## src/rtl/manchester_pkg.sv

```systemverilog
// Shared constants and types for the Manchester receive framer.
// The preamble and start-word patterns are also used by the TX preamble inserter.
package manchester_pkg;

  localparam logic [7:0] PREAMBLE_PATTERN = 8'hAA;
  localparam logic [7:0] START_WORD       = 8'hD5;

  // The preamble counter saturates at this value.
  localparam logic [3:0] PRE_CNT_MAX = 4'd15;

  typedef enum logic [1:0] {
    StHunt,
    StPre,
    StPayload,
    StDrain
  } rx_state_e;

  localparam logic [1:0] ERR_NONE           = 2'b00;
  localparam logic [1:0] ERR_BAD_PREAMBLE   = 2'b01;
  localparam logic [1:0] ERR_SHORT_PREAMBLE = 2'b10;
  localparam logic [1:0] ERR_EARLY_LAST     = 2'b11;

endpackage

```

## src/rtl/axis_pipe_reg.sv

```systemverilog
// One-deep AXI-Stream register slice carrying data and last.
// Ports:
//   aclk, aresetn       clock, asynchronous active-low reset
//   s_valid_i/s_ready_o upstream handshake, s_data_i/s_last_i upstream payload
//   m_valid_o/m_ready_i downstream handshake, m_data_o/m_last_o registered payload
// Accepts a new beat whenever the register is empty or is being drained in the
// same cycle, giving full throughput with one cycle of latency.
module axis_pipe_reg #(
  parameter int unsigned DataWidth = 8
) (
  input  logic                 aclk,
  input  logic                 aresetn,
  input  logic                 s_valid_i,
  output logic                 s_ready_o,
  input  logic [DataWidth-1:0] s_data_i,
  input  logic                 s_last_i,
  output logic                 m_valid_o,
  input  logic                 m_ready_i,
  output logic [DataWidth-1:0] m_data_o,
  output logic                 m_last_o
);

  logic                 valid_q, valid_d;
  logic [DataWidth-1:0] data_q, data_d;
  logic                 last_q, last_d;
  logic                 load;

  assign s_ready_o = !valid_q || m_ready_i;
  assign load      = s_valid_i && s_ready_o;

  always_comb begin
    valid_d = valid_q;
    data_d  = data_q;
    last_d  = last_q;
    if (load) begin
      valid_d = 1'b1;
      data_d  = s_data_i;
      last_d  = s_last_i;
    end else if (m_ready_i) begin
      valid_d = 1'b0;
    end
  end

  always_ff @(posedge aclk or negedge aresetn) begin
    if (!aresetn) begin
      valid_q <= 1'b0;
      data_q  <= '0;
      last_q  <= 1'b0;
    end else begin
      valid_q <= valid_d;
      data_q  <= data_d;
      last_q  <= last_d;
    end
  end

  assign m_valid_o = valid_q;
  assign m_data_o  = data_q;
  assign m_last_o  = last_q;

endmodule

```

## src/rtl/manchester_preamble_strip.sv

```systemverilog
// Receive-side framer behind the Manchester decoder byte stream.
// Hunts for AA preamble bytes followed by a D5 start word, then forwards only the
// payload bytes (with tlast) as an AXI-Stream frame. Malformed frames are dropped
// and counted.
// Ports:
//   aclk, aresetn          clock, asynchronous active-low reset
//   s_axis_*               decoded byte stream in (tdata, tvalid, tready, tlast)
//   m_axis_*               payload stream out (tdata, tvalid, tready, tlast)
//   frame_ok_cnt           frames delivered (wraps)
//   frame_err_cnt          frames dropped (wraps)
//   err_pulse              one-cycle pulse per dropped frame
//   err_code               cause of the most recent drop, held until the next one
module manchester_preamble_strip
  import manchester_pkg::*;
#(
  parameter int unsigned DATA_WIDTH   = 8,
  parameter int unsigned MIN_PREAMBLE = 1,
  parameter int unsigned CNT_WIDTH    = 16
) (
  input  logic                  aclk,
  input  logic                  aresetn,
  input  logic [DATA_WIDTH-1:0] s_axis_tdata,
  input  logic                  s_axis_tvalid,
  output logic                  s_axis_tready,
  input  logic                  s_axis_tlast,
  output logic [DATA_WIDTH-1:0] m_axis_tdata,
  output logic                  m_axis_tvalid,
  input  logic                  m_axis_tready,
  output logic                  m_axis_tlast,
  output logic [CNT_WIDTH-1:0]  frame_ok_cnt,
  output logic [CNT_WIDTH-1:0]  frame_err_cnt,
  output logic                  err_pulse,
  output logic [1:0]            err_code
);

  if (DATA_WIDTH != 8) begin : gen_width_check
    $error("manchester_preamble_strip supports DATA_WIDTH = 8 only");
  end
  if (MIN_PREAMBLE > 15) begin : gen_min_pre_check
    $error("MIN_PREAMBLE must not exceed the saturating preamble count of 15");
  end

  localparam logic [3:0] MinPre = 4'(MIN_PREAMBLE);

  rx_state_e            state_q, state_d;
  logic [3:0]           pre_cnt_q, pre_cnt_d;
  logic [CNT_WIDTH-1:0] ok_cnt_q, ok_cnt_d;
  logic [CNT_WIDTH-1:0] err_cnt_q, err_cnt_d;
  logic                 err_pulse_q, err_pulse_d;
  logic [1:0]           err_code_q, err_code_d;
  // Holds tready low while in reset and for the first edge after release.
  logic                 run_q;

  logic                 pipe_ready;
  logic                 pipe_valid;
  logic                 in_beat;
  logic                 is_pre;
  logic                 is_start;
  logic                 raise_err;
  logic [1:0]           new_code;

  assign s_axis_tready = run_q && ((state_q == StPayload) ? pipe_ready : 1'b1);
  assign in_beat       = s_axis_tvalid && s_axis_tready;
  assign pipe_valid    = s_axis_tvalid && run_q && (state_q == StPayload);
  assign is_pre        = (s_axis_tdata == PREAMBLE_PATTERN);
  assign is_start      = (s_axis_tdata == START_WORD);

  always_comb begin
    state_d     = state_q;
    pre_cnt_d   = pre_cnt_q;
    ok_cnt_d    = ok_cnt_q;
    err_cnt_d   = err_cnt_q;
    err_code_d  = err_code_q;
    err_pulse_d = 1'b0;
    raise_err   = 1'b0;
    new_code    = ERR_NONE;

    if (in_beat) begin
      unique case (state_q)
        StHunt: begin
          if (is_pre && !s_axis_tlast) begin
            state_d   = StPre;
            pre_cnt_d = 4'd1;
          end
        end
        StPre: begin
          if (is_pre) begin
            if (s_axis_tlast) begin
              raise_err = 1'b1;
              new_code  = ERR_EARLY_LAST;
              state_d   = StHunt;
            end else if (pre_cnt_q != PRE_CNT_MAX) begin
              pre_cnt_d = pre_cnt_q + 4'd1;
            end
          end else if (is_start) begin
            if (pre_cnt_q < MinPre) begin
              raise_err = 1'b1;
              new_code  = ERR_SHORT_PREAMBLE;
              state_d   = s_axis_tlast ? StHunt : StDrain;
            end else if (s_axis_tlast) begin
              raise_err = 1'b1;
              new_code  = ERR_EARLY_LAST;
              state_d   = StHunt;
            end else begin
              state_d = StPayload;
            end
          end else begin
            raise_err = 1'b1;
            new_code  = ERR_BAD_PREAMBLE;
            state_d   = s_axis_tlast ? StHunt : StDrain;
          end
        end
        StPayload: begin
          if (s_axis_tlast) begin
            ok_cnt_d = ok_cnt_q + CNT_WIDTH'(1);
            state_d  = StHunt;
          end
        end
        StDrain: begin
          if (s_axis_tlast) begin
            state_d = StHunt;
          end
        end
        default: state_d = StHunt;
      endcase
    end

    if (raise_err) begin
      err_pulse_d = 1'b1;
      err_cnt_d   = err_cnt_q + CNT_WIDTH'(1);
      err_code_d  = new_code;
    end
  end

  always_ff @(posedge aclk or negedge aresetn) begin
    if (!aresetn) begin
      state_q     <= StHunt;
      pre_cnt_q   <= 4'd0;
      ok_cnt_q    <= '0;
      err_cnt_q   <= '0;
      err_pulse_q <= 1'b0;
      err_code_q  <= ERR_NONE;
      run_q       <= 1'b0;
    end else begin
      state_q     <= state_d;
      pre_cnt_q   <= pre_cnt_d;
      ok_cnt_q    <= ok_cnt_d;
      err_cnt_q   <= err_cnt_d;
      err_pulse_q <= err_pulse_d;
      err_code_q  <= err_code_d;
      run_q       <= 1'b1;
    end
  end

  axis_pipe_reg #(
    .DataWidth(DATA_WIDTH)
  ) u_out_reg (
    .aclk     (aclk),
    .aresetn  (aresetn),
    .s_valid_i(pipe_valid),
    .s_ready_o(pipe_ready),
    .s_data_i (s_axis_tdata),
    .s_last_i (s_axis_tlast),
    .m_valid_o(m_axis_tvalid),
    .m_ready_i(m_axis_tready),
    .m_data_o (m_axis_tdata),
    .m_last_o (m_axis_tlast)
  );

  assign frame_ok_cnt  = ok_cnt_q;
  assign frame_err_cnt = err_cnt_q;
  assign err_pulse     = err_pulse_q;
  assign err_code      = err_code_q;

endmodule
```

## config.mk

```make
export PLATFORM = asap7
export DESIGN_NAME = manchester_preamble_strip
export DESIGN_NICKNAME = d
export VERILOG_FILES = /design/src/rtl/manchester_pkg.sv /design/src/rtl/axis_pipe_reg.sv /design/src/rtl/manchester_preamble_strip.sv
export SDC_FILE = /design/constraint.sdc
export NUM_CORES = 1
export LEC_CHECK = 0
export BUFFER_PORTS_ARGS = -buffer_cell BUFx4_ASAP7_75t_R
export CAP_MARGIN = 20
export CORE_MARGIN = 1.5
export CORE_UTILIZATION = 56
export CORNER = TC
export DETAILED_ROUTE_END_ITERATION = 8
export GPL_TIMING_DRIVEN = 1
export PLACE_DENSITY = 0.81
export SYNTH_ARGS = -nofsm -noshare
export SYNTH_HDL_FRONTEND = slang
export SYNTH_HIERARCHICAL = 1
export SYNTH_MINIMUM_KEEP_SIZE = 0
export SYNTH_SLANG_ARGS = --single-unit
```

## constraint.sdc

```tcl
# times in ps, capacitances in fF
create_clock -name aclk -period 440 [get_ports aclk]
set_input_delay 88 -clock aclk [delete_from_list [all_inputs] [get_ports aclk]]
set_output_delay 88 -clock aclk [all_outputs]
set_load 1 [all_outputs]
```

==> results.json, run 1 <==
{
  "yosysTopAreaCellShare_pct": 49.51,
  "crit_path_end": "frame_ok_cnt[15]$_DFFE_PN0P_",
  "dp_hpwl_um": 560.9,
  "layout-drive-gt1-share_pct": 33.07,
  "worstSetupEndpointType": "flop",
  "rsz0062_at_grt": "false",
  "yosysTopAreaCell": "DFFASRHQNx1",
  "drv_cap": 0,
  "cp_slowest_cell": "DFFASRHQNx1",
  "netlist_instances": 268,
  "ir_drop_mv": 1.914,
  "initial_core_util_pct": 58.73,
  "cts_sinks": 52,
  "grt_max_degree": 53,
  "syn_to_final_growth_pct": 24.53,
  "synthArstFlopShare_pct": 100.0,
  "synth_ff_type": "DFFASRHQNx1",
  "crit_arrival_ps": 401,
  "p_total_uw": 344.8,
  "synth.most_common_cell": "INVx1",
  "core_area_um2": 67.80,
  "power_density_nw_per_um2": 6953,
  "ys_seq_area_share_pct": 49.51,
  "status": "finished, final reports clean",
  "wirelength_um": 711,
  "avgViaCountPerCell": 6.201,
  "p_leak_uw": 0.03832,
  "worstPathCellList": "INVx1 > OR5x1 > OR5x1 > OR5x1 > XNOR2x2",
  "num-nets-final": 390,
  "r2r_cells": 5,
  "grt_pass1_wl_um": 1182,
  "cp_common_cell": "OR5x1",
  "syn_area_um2": 39.82,
  "cts_buffers": 5,
  "insertion_delay_ps": 58,
  "grt_overflow": 0,
  "syn_area_per_cell_um2": 0.1486,
  "period_needed_ps": 354.9,
  "tns_ps": 0,
  "die_w_um": 11.43,
  "synth.ff_latch_count": 52,
  "multiInputGateArea_um2": 16.36,
  "setup_viol": 0,
  "ys_top_cells_by_count": "INVx1, DFFASRHQNx1, XNOR2x2, OR3x1, OR4x1",
  "dieArea_um2": 130.7,
  "drt_iter0_markers": 86,
  "drv_slew": 0,
  "clockRootBuffer": "BUFx2",
  "cts_resized": 0,
  "cts_tree": "built",
  "die_h_um": 11.43,
  "wl_per_cell_um": 1.623,
  "hold_viol_final": 0,
  "fin_worst_skew_ps": 6.287,
  "ys_warn_count": 33,
  "slew_headroom_pct": 53.88,
  "required_ps": 486,
  "reg2reg_slack_ps": 85,
  "track_usage_pct": 6.633,
  "io_pins": 59,
  "drc_errors": 0,
  "antenna_left": 0,
  "fin_ws_ps": 85.11,
  "r2r_start": "state_q[0]$_DFFE_PN0P_",
  "r2r_end": "frame_ok_cnt[15]$_DFFE_PN0P_",
  "cts_setup_buffers": 0,
  "ys_types": 30,
  "hp-class": "input port to async pin",
  "finalCritPeriodShare_pct": 80.66,
  "gp_congestion": 0.5535,
  "place_ws_ps": 40.34,
  "yosys-top-cells-area": "DFFASRHQNx1, XNOR2x2, INVx1, OR3x1, OR4x1",
  "h-tree-depth": 2,
  "fmax_mhz": 2818,
  "fillers": 362,
  "row_count": 30,
  "insertedDiodeCount": 0,
  "worstSetupStartpointType": "flop",
  "io_buffers": 58,
  "clk_pin_slew_ps": 47,
  "clk_path_buf_depth": 2,
  "seqCellArea_um2": 19.71,
  "path_class": "flop to flop",
  "vias": 2716,
  "grt_pass1_vias": 2529,
  "crit_fanout": 10,
  "hold_buffers": 0,
  "tightest_slew_ps": 147.6,
  "critical_path.startpoint": "state_q[0]$_DFFE_PN0P_",
  "dr.pass1.iters": 4,
  "max_stage_delay_ps": 85
}
## per-stage QoR
| stage | area (µm²) | hold WS, ps | utilization [%] | std cells |
|---|---|---|---|---|
| 4_1_cts | 49.59 | 42.45 | 73.14 | 438 |
| 5_1_grt | 49.59 | 40.19 | 73.14 | 438 |
| 2_1_floorplan | 42.05 | 56.11 | - | 319 |
| 6_report | 49.59 | 34.70 | 73.14 | 438 |
| 3_3_place_gp | 48.86 | 58.09 | 72.06 | 430 |
| 3_5_place_dp | 48.86 | 59.45 | 72.06 | 430 |
## worst max-delay path: cells and delay by family (launching register included)
family,cells,cell delay (ps)
buffers and inverters,1,29
AND/OR/NAND/NOR,3,198
flip-flops,1,85
XOR/XNOR,1,31
## cell type report
class	count	area share (%)
inverters	60	5.293
clock buffers	6	1.147
repair buffers	60	12.29
flip-flops and latches	52	39.75
multi-input cells	145	32.99
well taps	60	3.528
clock inverters	2	0.3234
tie cells	53	4.675
## cells by family (layout without fill, tap and decap cells)
| kind of cell | count (synthesis) | in the layout | share of synthesized area, % |
|---|---|---|---|
| AO/OA/AOI/OAI | 41 | 41 | 11.50 |
| XOR/XNOR | 28 | 28 | 11.42 |
| buffers and inverters | 69 | 128 | 9.191 |
| flip-flops | 52 | 52 | 49.51 |
| other | 2 | 53 | 0.2197 |
| AND/OR/NAND/NOR | 76 | 76 | 18.16 |
## cells in the final DEF (no fill, tap or decap), types with 2 or more instances in the layout
cell,n
OA211x2,9
BUFx2,5
BUFx4,58
AND3x1,5
BUFx3,2
AO21x1,5
AND4x1,5
AO21x2,9
DFFASRHQNx1,52
TIEHIx1,53
OAI21x1,6
AND2x2,11
OR5x1,6
AOI21x1,7
XNOR2x2,24
INVx1,60
XNOR2x1,4
NOR2x1,6
OR4x1,14
OR3x1,21
NAND2x1,4
## power breakdown
| part | total [µW] | switching (µW) | internal, µW |
|---|---|---|---|
| Clock | 67.5 | 44.2 | 23.3 |
| Sequential | 161 | 20.7 | 140 |
| Combinational | 117 | 47.3 | 69.3 |
## per-layer routing
| metal | vias to the layer above | track usage (%) | routed length [µm] |
|---|---|---|---|
| M1 | 1031 | - | - |
| M2 | 1495 | 14.38 | 264 |
| M3 | 151 | 13.33 | 351 |
| M4 | 39 | 2.839 | 71 |
| M5 | 0 | 1.911 | 24 |
| M6 | 0 | 0 | 0 |
| M7 | - | 0 | 0 |
## state kept, by name, indices dropped and copies added (netlist names)
signal               flops
frame_err_cnt           16
frame_ok_cnt            16
u_out_reg/m_data_o       8
pre_cnt_q                4
err_code                 2
state_q                  2
err_pulse                1
run_q                    1
u_out_reg/m_last_o       1
u_out_reg/m_valid_o      1
## worst min-delay path by stage
stage / to / slack [ps] / depth (start not counted) / from
3_5_place_dp: err_code[0]$_DFFE_PN0P_ / 59 / 1 / err_code[0]$_DFFE_PN0P_
6_report: frame_err_cnt[14]$_DFFE_PN0P_ / 35 / 1 / aresetn
2_1_floorplan: err_code[0]$_DFFE_PN0P_ / 56 / 1 / err_code[0]$_DFFE_PN0P_
3_3_place_gp: err_code[0]$_DFFE_PN0P_ / 58 / 1 / err_code[0]$_DFFE_PN0P_
4_1_cts: state_q[0]$_DFFE_PN0P_ / 42 / 2 / s_axis_tlast
5_1_grt: frame_err_cnt[14]$_DFFE_PN0P_ / 40 / 1 / aresetn
No activity file was read; power rests on OpenSTA's default activity.
==> inputs of run 2 (changes only) <==
--- a/config.mk
+++ b/config.mk
@@ -8,11 +8,11 @@
 export BUFFER_PORTS_ARGS = -buffer_cell BUFx4_ASAP7_75t_R
 export CAP_MARGIN = 20
 export CORE_MARGIN = 1.5
-export CORE_UTILIZATION = 56
+export CORE_UTILIZATION = 51
 export CORNER = TC
 export DETAILED_ROUTE_END_ITERATION = 8
 export GPL_TIMING_DRIVEN = 1
-export PLACE_DENSITY = 0.81
+export PLACE_DENSITY = 0.78
 export SYNTH_ARGS = -nofsm -noshare
 export SYNTH_HDL_FRONTEND = slang
 export SYNTH_HIERARCHICAL = 1
==> constraint.sdc (replaced) <==
# times in ps, capacitances in fF
create_clock -name aclk -period 315 [get_ports aclk]
set_input_delay 63 -clock aclk [delete_from_list [all_inputs] [get_ports aclk]]
set_output_delay 63 -clock aclk [all_outputs]
set_load 1 [all_outputs]
==> run 2 against run 1 <==
  * Non-clock buffer count increased by 16
  * Global-route usage decreased by 0.23 points
  * Power increased by 43%
  * Setup slack got worse by 80 ps
  * Die area increased by 7.2%
  * First-iteration DRC count unchanged
  * Critical path depth unchanged
  * Clock skew increased by 0.16 ps
  * Critical path type unchanged
==> results.json, run 2 (synthesized netlist as in run 1, its figures left out) <==
{
  "path_class": "flop to flop",
  "grt_pass1_wl_um": 1174,
  "dieArea_um2": 140.1,
  "rsz0062_at_grt": "false",
  "stdcell_area_um2": 51.21,
  "hold_viol_final": 0,
  "die_h_um": 11.84,
  "track_usage_pct": 6.404,
  "placed_area_um2": 50.49,
  "dr.max_layer_used": "M5",
  "crit_arrival_ps": 354,
  "ir_drop_mv": 3.057,
  "vias": 2705,
  "fmax_mhz": 3227,
  "io_pins": 59,
  "wirelength_um": 705,
  "tns_ps": 0,
  "grt_pass1_vias": 2597,
  "die_w_um": 11.84,
  "cts_resized": 0,
  "h-tree-depth": 2,
  "wl_m3_um": 355,
  "grt_max_degree": 53,
  "required_ps": 359,
  "gp_congestion": 0.5249,
  "worstSetupEndpointType": "flop",
  "final_common_cell": "INVx1",
  "worstSetupStartpointType": "flop",
  "wl_m2_um": 258,
  "period_needed_ps": 309.9,
  "dr.pass1.iters": 3,
  "initial_core_util_pct": 52.36,
  "setup_viol": 0,
  "row_count": 32,
  "antenna_left": 0,
  "hp-class": "input port to async pin",
  "slew_headroom_pct": 54.98,
  "drv_cap": 0,
  "p_leak_uw": 0.04107,
  "num-nets-final": 406,
  "layout-drive-gt1-share_pct": 35.79,
  "clk_pin_slew_ps": 50,
  "drv_slew": 0,
  "cts_tree": "built",
  "clk_path_buf_depth": 2,
  "wl_per_cell_um": 1.539,
  "dp_hpwl_um": 564.9,
  "whs_ps": 11.56,
  "power_density_nw_per_um2": 9631,
  "status": "finished, final reports clean",
  "cts_buffers": 5,
  "core_area_um2": 76.05,
  "insertion_delay_ps": 59,
  "hold_buffers": 0,
  "crit_fanout": 4,
  "tightest_slew_ps": 144.1,
  "avgViaCountPerCell": 5.906,
  "drt_iter0_markers": 86,
  "cts_sinks": 52,
  "reg2reg_slack_ps": 5,
  "routed-wl-m4_um": 72,
  "drc_errors": 0,
  "r2r_start": "frame_err_cnt[3]$_DFFE_PN0P_",
  "io_buffers": 58,
  "fin_util_pct": 67.33,
  "clockRootBuffer": "BUFx2",
  "syn_to_final_growth_pct": 28.60,
  "grt_overflow": 0,
  "layout_common_cells": "INVx1, BUFx4, TIEHIx1",
  "insertedDiodeCount": 0,
  "r2r_cells": 5,
  "r2r_end": "frame_err_cnt[14]$_DFFE_PN0P_",
  "fin_worst_skew_ps": 6.447,
  "finalCritPeriodShare_pct": 98.37
}
run 2: changes by cell type in the layout (fill, tap and decap cells not counted):
cell    change
BUFx10      -1
BUFx3      +15
BUFx6f      +1
BUFx8       +1
INVx4       -1
INVx5       +1
OR2x4       -1
OR2x6       +1
run 2: worst max path at each step:
| stage | startpoint | to | slack (ps) | cells past startpoint |
|---|---|---|---|---|
| global placement | m_axis_tready | frame_ok_cnt[9]$_DFFE_PN0P_ | -10 | 8 |
| finish | frame_err_cnt[3]$_DFFE_PN0P_ | frame_err_cnt[14]$_DFFE_PN0P_ | 5 | 5 |
| detailed placement | m_axis_tready | frame_ok_cnt[12]$_DFFE_PN0P_ | -13 | 8 |
| CTS | u_out_reg/m_valid_o$_DFFE_PN0P_ | frame_ok_cnt[13]$_DFFE_PN0P_ | 0.2 | 7 |
| floorplan | u_out_reg/m_valid_o$_DFFE_PN0P_ | frame_ok_cnt[9]$_DFFE_PN0P_ | -15 | 8 |
| global route | u_out_reg/m_valid_o$_DFFE_PN0P_ | frame_ok_cnt[12]$_DFFE_PN0P_ | 0.2 | 7 |
run 2: worst max-delay path, stage by stage, from the launching register on:
cell and delay [ps]:
DFFASRHQNx1 75, OR5x1 62, OR4x1 45, OR2x2 30, OR5x1 49, XNOR2x2 31
run 2: power by group:
| part | total [µW] | internal, µW | switching, µW | leakage, µW |
|---|---|---|---|---|
| Combinational | 183 | 107 | 76.4 | 0.0317 |
| Sequential | 215 | 195 | 19.9 | 0.00855 |
| Clock | 94.5 | 30.5 | 64.0 | 0.000784 |
run 2: timing repair:
| action | 4_1_cts | 5_1_grt |
|---|---|---|
| pin swaps | 2 | 6 |
| setup endpoints to repair | 1 | 7 |
| gates cloned | 0 | 0 |
| setup buffers | 0 | 1 |
run 2: metal layers:
metal,vias to the layer above,GRT usage (%)
M1,1063,-
M2,1474,13.70
M3,130,13.19
M4,38,2.691
M5,0,1.699
M6,0,0
M7,-,0
run 2: per-stage QoR:
| stage | setup slack (ps) | total power [µW] | instances |
|---|---|---|---|
| after CTS | 0.2453 | 496.5 | 457 |
| after global placement | -10.10 | 405.1 | 450 |
| final | 5.126 | 493.2 | 458 |
| after detailed placement | -13.38 | 407.2 | 450 |
| after global routing | 0.2093 | 511.5 | 458 |
| after floorplan | -15.04 | 319.8 | 319 |
run 2: final cells by class:
type	instances	area [µm²]
Fill cell	392	24.84
Inverter	60	2.624
Sequential cell	52	19.71
Clock buffer	6	0.5395
Multi-Input combinational cell	145	16.42
Tap cell	64	1.866
Tie cell	53	2.318
Timing Repair Buffer	76	7.552
Clock inverter	2	0.1750
==> inputs of run 3 (changes only) <==
==> constraint.sdc (replaced) <==
# times in ps, capacitances in fF
create_clock -name aclk -period 285 [get_ports aclk]
set_input_delay 57 -clock aclk [delete_from_list [all_inputs] [get_ports aclk]]
set_output_delay 57 -clock aclk [all_outputs]
set_load 1 [all_outputs]
==> run 3 against run 2 <==
  * Cell count grew 3.3%
  * Non-clock buffer count grew 15
  * The flow now finishes with violations (setup timing)
  * Setup slack lost 33 ps
  * Largest cell class unchanged
  * Register-to-register slack lost 33 ps
  * Maximum frequency shrank 0.92%
  * Highest routed layer unchanged
  * Global-route usage grew 0.096 points
  * Clock skew shrank 0.20 ps
==> results.json, run 3 (synthesized netlist as in run 1, its figures left out) <==
{
  "status": "finished with violations",
  "violations": "setup timing",
  "worstSetupStartpointType": "flop",
  "io_pins": 59,
  "drc_errors": 0,
  "grt_max_degree": 53,
  "drv_cap": 0,
  "max_stage_delay_ps": 70,
  "fin_cells": 473,
  "worstPathCellList": "OR2x6 > NAND2x2 > OR5x1 > OR5x1 > BUFx6f > OR3x1 > XNOR2x2",
  "placed_cells": 461,
  "tightest_slew_ps": 136.6,
  "cp_slowest_cell": "DFFASRHQNx1",
  "syn_to_final_growth_pct": 32.59,
  "p_leak_uw": 0.04452,
  "row_count": 32,
  "drt_iter0_markers": 37,
  "initial_core_util_pct": 52.36,
  "die_w_um": 11.84,
  "final_common_cell": "INVx1",
  "clockRootBuffer": "BUFx2",
  "crit_arrival_ps": 356,
  "track_usage_pct": 6.499,
  "die_h_um": 11.84,
  "comb_power_share_pct": 38.9,
  "p_total_uw": 553.2,
  "grt_use_m2_pct": 15.08,
  "use_m3_pct": 12.68,
  "dieArea_um2": 140.1,
  "gp_congestion": 0.5361,
  "drv_slew": 0,
  "cp_common_cell": "OR5x1",
  "slew_headroom_pct": 57.31,
  "hold_viol_final": 0,
  "io_buffers": 58,
  "ir_drop_mv": 4.639,
  "seqPwrFrac_pct": 42.7,
  "antenna_left": 0,
  "reg2reg_slack_ps": -28,
  "setup_viol": 13,
  "cts_tree": "built",
  "layout_common_cells": "INVx1, BUFx4, TIEHIx1",
  "fmax_mhz": 3197,
  "fin_ws_ps": -27.76,
  "internal_power_uw": 376.4,
  "r2r_start": "u_out_reg/m_valid_o$_DFFE_PN0P_",
  "p_sw_share_pct": 31.95,
  "period_needed_ps": 312.8,
  "grt_overflow": 0,
  "wl_per_cell_um": 1.520,
  "stdcell_area_um2": 52.79,
  "use_m4_pct": 2.778,
  "avgViaCountPerCell": 6.004,
  "hp-class": "input port to async pin",
  "clk_path_buf_depth": 2,
  "power_density_nw_per_um2": 10480,
  "insertedDiodeCount": 0,
  "vias": 2840,
  "worstSetupEndpointType": "flop",
  "h-tree-depth": 2,
  "path_buf_inv": 1,
  "dp_hpwl_um": 571.6,
  "whs_ps": 11.33,
  "layout-drive-gt1-share_pct": 38.63,
  "rsz0062_at_grt": "true",
  "p_clk_share_pct": 18.4,
  "crit_fanout": 8,
  "busiest_layer": "M2",
  "required_ps": 328,
  "fin_util_pct": 69.42,
  "cts_buffers": 5,
  "insertion_delay_ps": 57,
  "placed_area_um2": 51.57,
  "worst_path_dominant_cell_family": "simple AND/OR/NAND/NOR gates",
  "wirelength_um": 719,
  "num-nets-final": 421,
  "cts_sinks": 52,
  "r2r_cells": 7,
  "fillers": 391,
  "path_class": "flop to flop",
  "finalCritPeriodShare_pct": 109.7,
  "clk_pin_slew_ps": 45,
  "r2r_end": "frame_ok_cnt[13]$_DFFE_PN0P_",
  "fin_worst_skew_ps": 6.248,
  "grt_pass1_wl_um": 1212,
  "dr.pass1.iters": 4,
  "grt_pass1_vias": 2598,
  "netSwitchingPower_uw": 176.8,
  "core_area_um2": 76.05
}
==> run 3: power groups by stage <==
stage	logic, µW	clock network [µW]	registers, µW
final	215	102	236
after global routing	226	108	238
after CTS	217	103	236
after detailed placement	216	0	243
after global placement	214	0	242
after floorplan	106	0	248
==> run 3: worst register-to-register path, stage delays in order, from the launching register on <==
cell	delay [ps]
DFFASRHQNx1	70
OR2x6	28
NAND2x2	8
OR5x1	48
OR5x1	58
BUFx6f	26
OR3x1	31
XNOR2x2	29
==> run 3: cell type report <==
cell class              instances  area, µm²  share of cell area, %
flip-flops and latches         52      19.71                  37.34
multi-input cells             145      16.49                  31.23
repair buffers                 91      9.083                  17.21
inverters                      60      2.624                  4.971
tie cells                      53      2.318                  4.391
well taps                      64      1.866                  3.535
clock buffers                   7     0.6124                  1.160
clock inverters                 1    0.08748                 0.1657
==> run 3: repair_timing <==
item / in CTS / in global routing
setup endpoints to repair: 15 / 20
hold buffers: 0 / 0
gates resized for setup: 4 / 2
setup buffers: 3 / 1
pin swaps: 11 / 12
==> run 3: worst max path at each step <==
stage | start | end | slack, ps | cells past startpoint
after floorplan | u_out_reg/m_valid_o$_DFFE_PN0P_ | frame_ok_cnt[9]$_DFFE_PN0P_ | -45 | 8
after global placement | m_axis_tready | frame_ok_cnt[9]$_DFFE_PN0P_ | -34 | 8
after detailed placement | m_axis_tready | frame_ok_cnt[9]$_DFFE_PN0P_ | -37 | 8
after CTS | u_out_reg/m_valid_o$_DFFE_PN0P_ | frame_ok_cnt[13]$_DFFE_PN0P_ | -27 | 7
after global routing | u_out_reg/m_valid_o$_DFFE_PN0P_ | frame_ok_cnt[9]$_DFFE_PN0P_ | -37 | 7
final | u_out_reg/m_valid_o$_DFFE_PN0P_ | frame_ok_cnt[13]$_DFFE_PN0P_ | -28 | 7
==> run 3: per-layer routing <==
layer / vias to the layer above / wire length, µm / part of all wire, %
M1: 1094 / - / -
M2: 1534 / 261 / 36
M3: 182 / 354 / 49
M4: 30 / 84 / 12
M5: 0 / 19 / 2.6
M6: 0 / 0 / 0
M7: - / 0 / 0
==> run 3: through the flow <==
step,TNS (ps),setup slack (ps)
3_3_place_gp,-296.0,-33.56
3_5_place_dp,-328.2,-36.93
5_1_grt,-389.4,-37.46
2_1_floorplan,-384.7,-45.04
4_1_cts,-259.3,-27.09
6_report,-271.8,-27.76
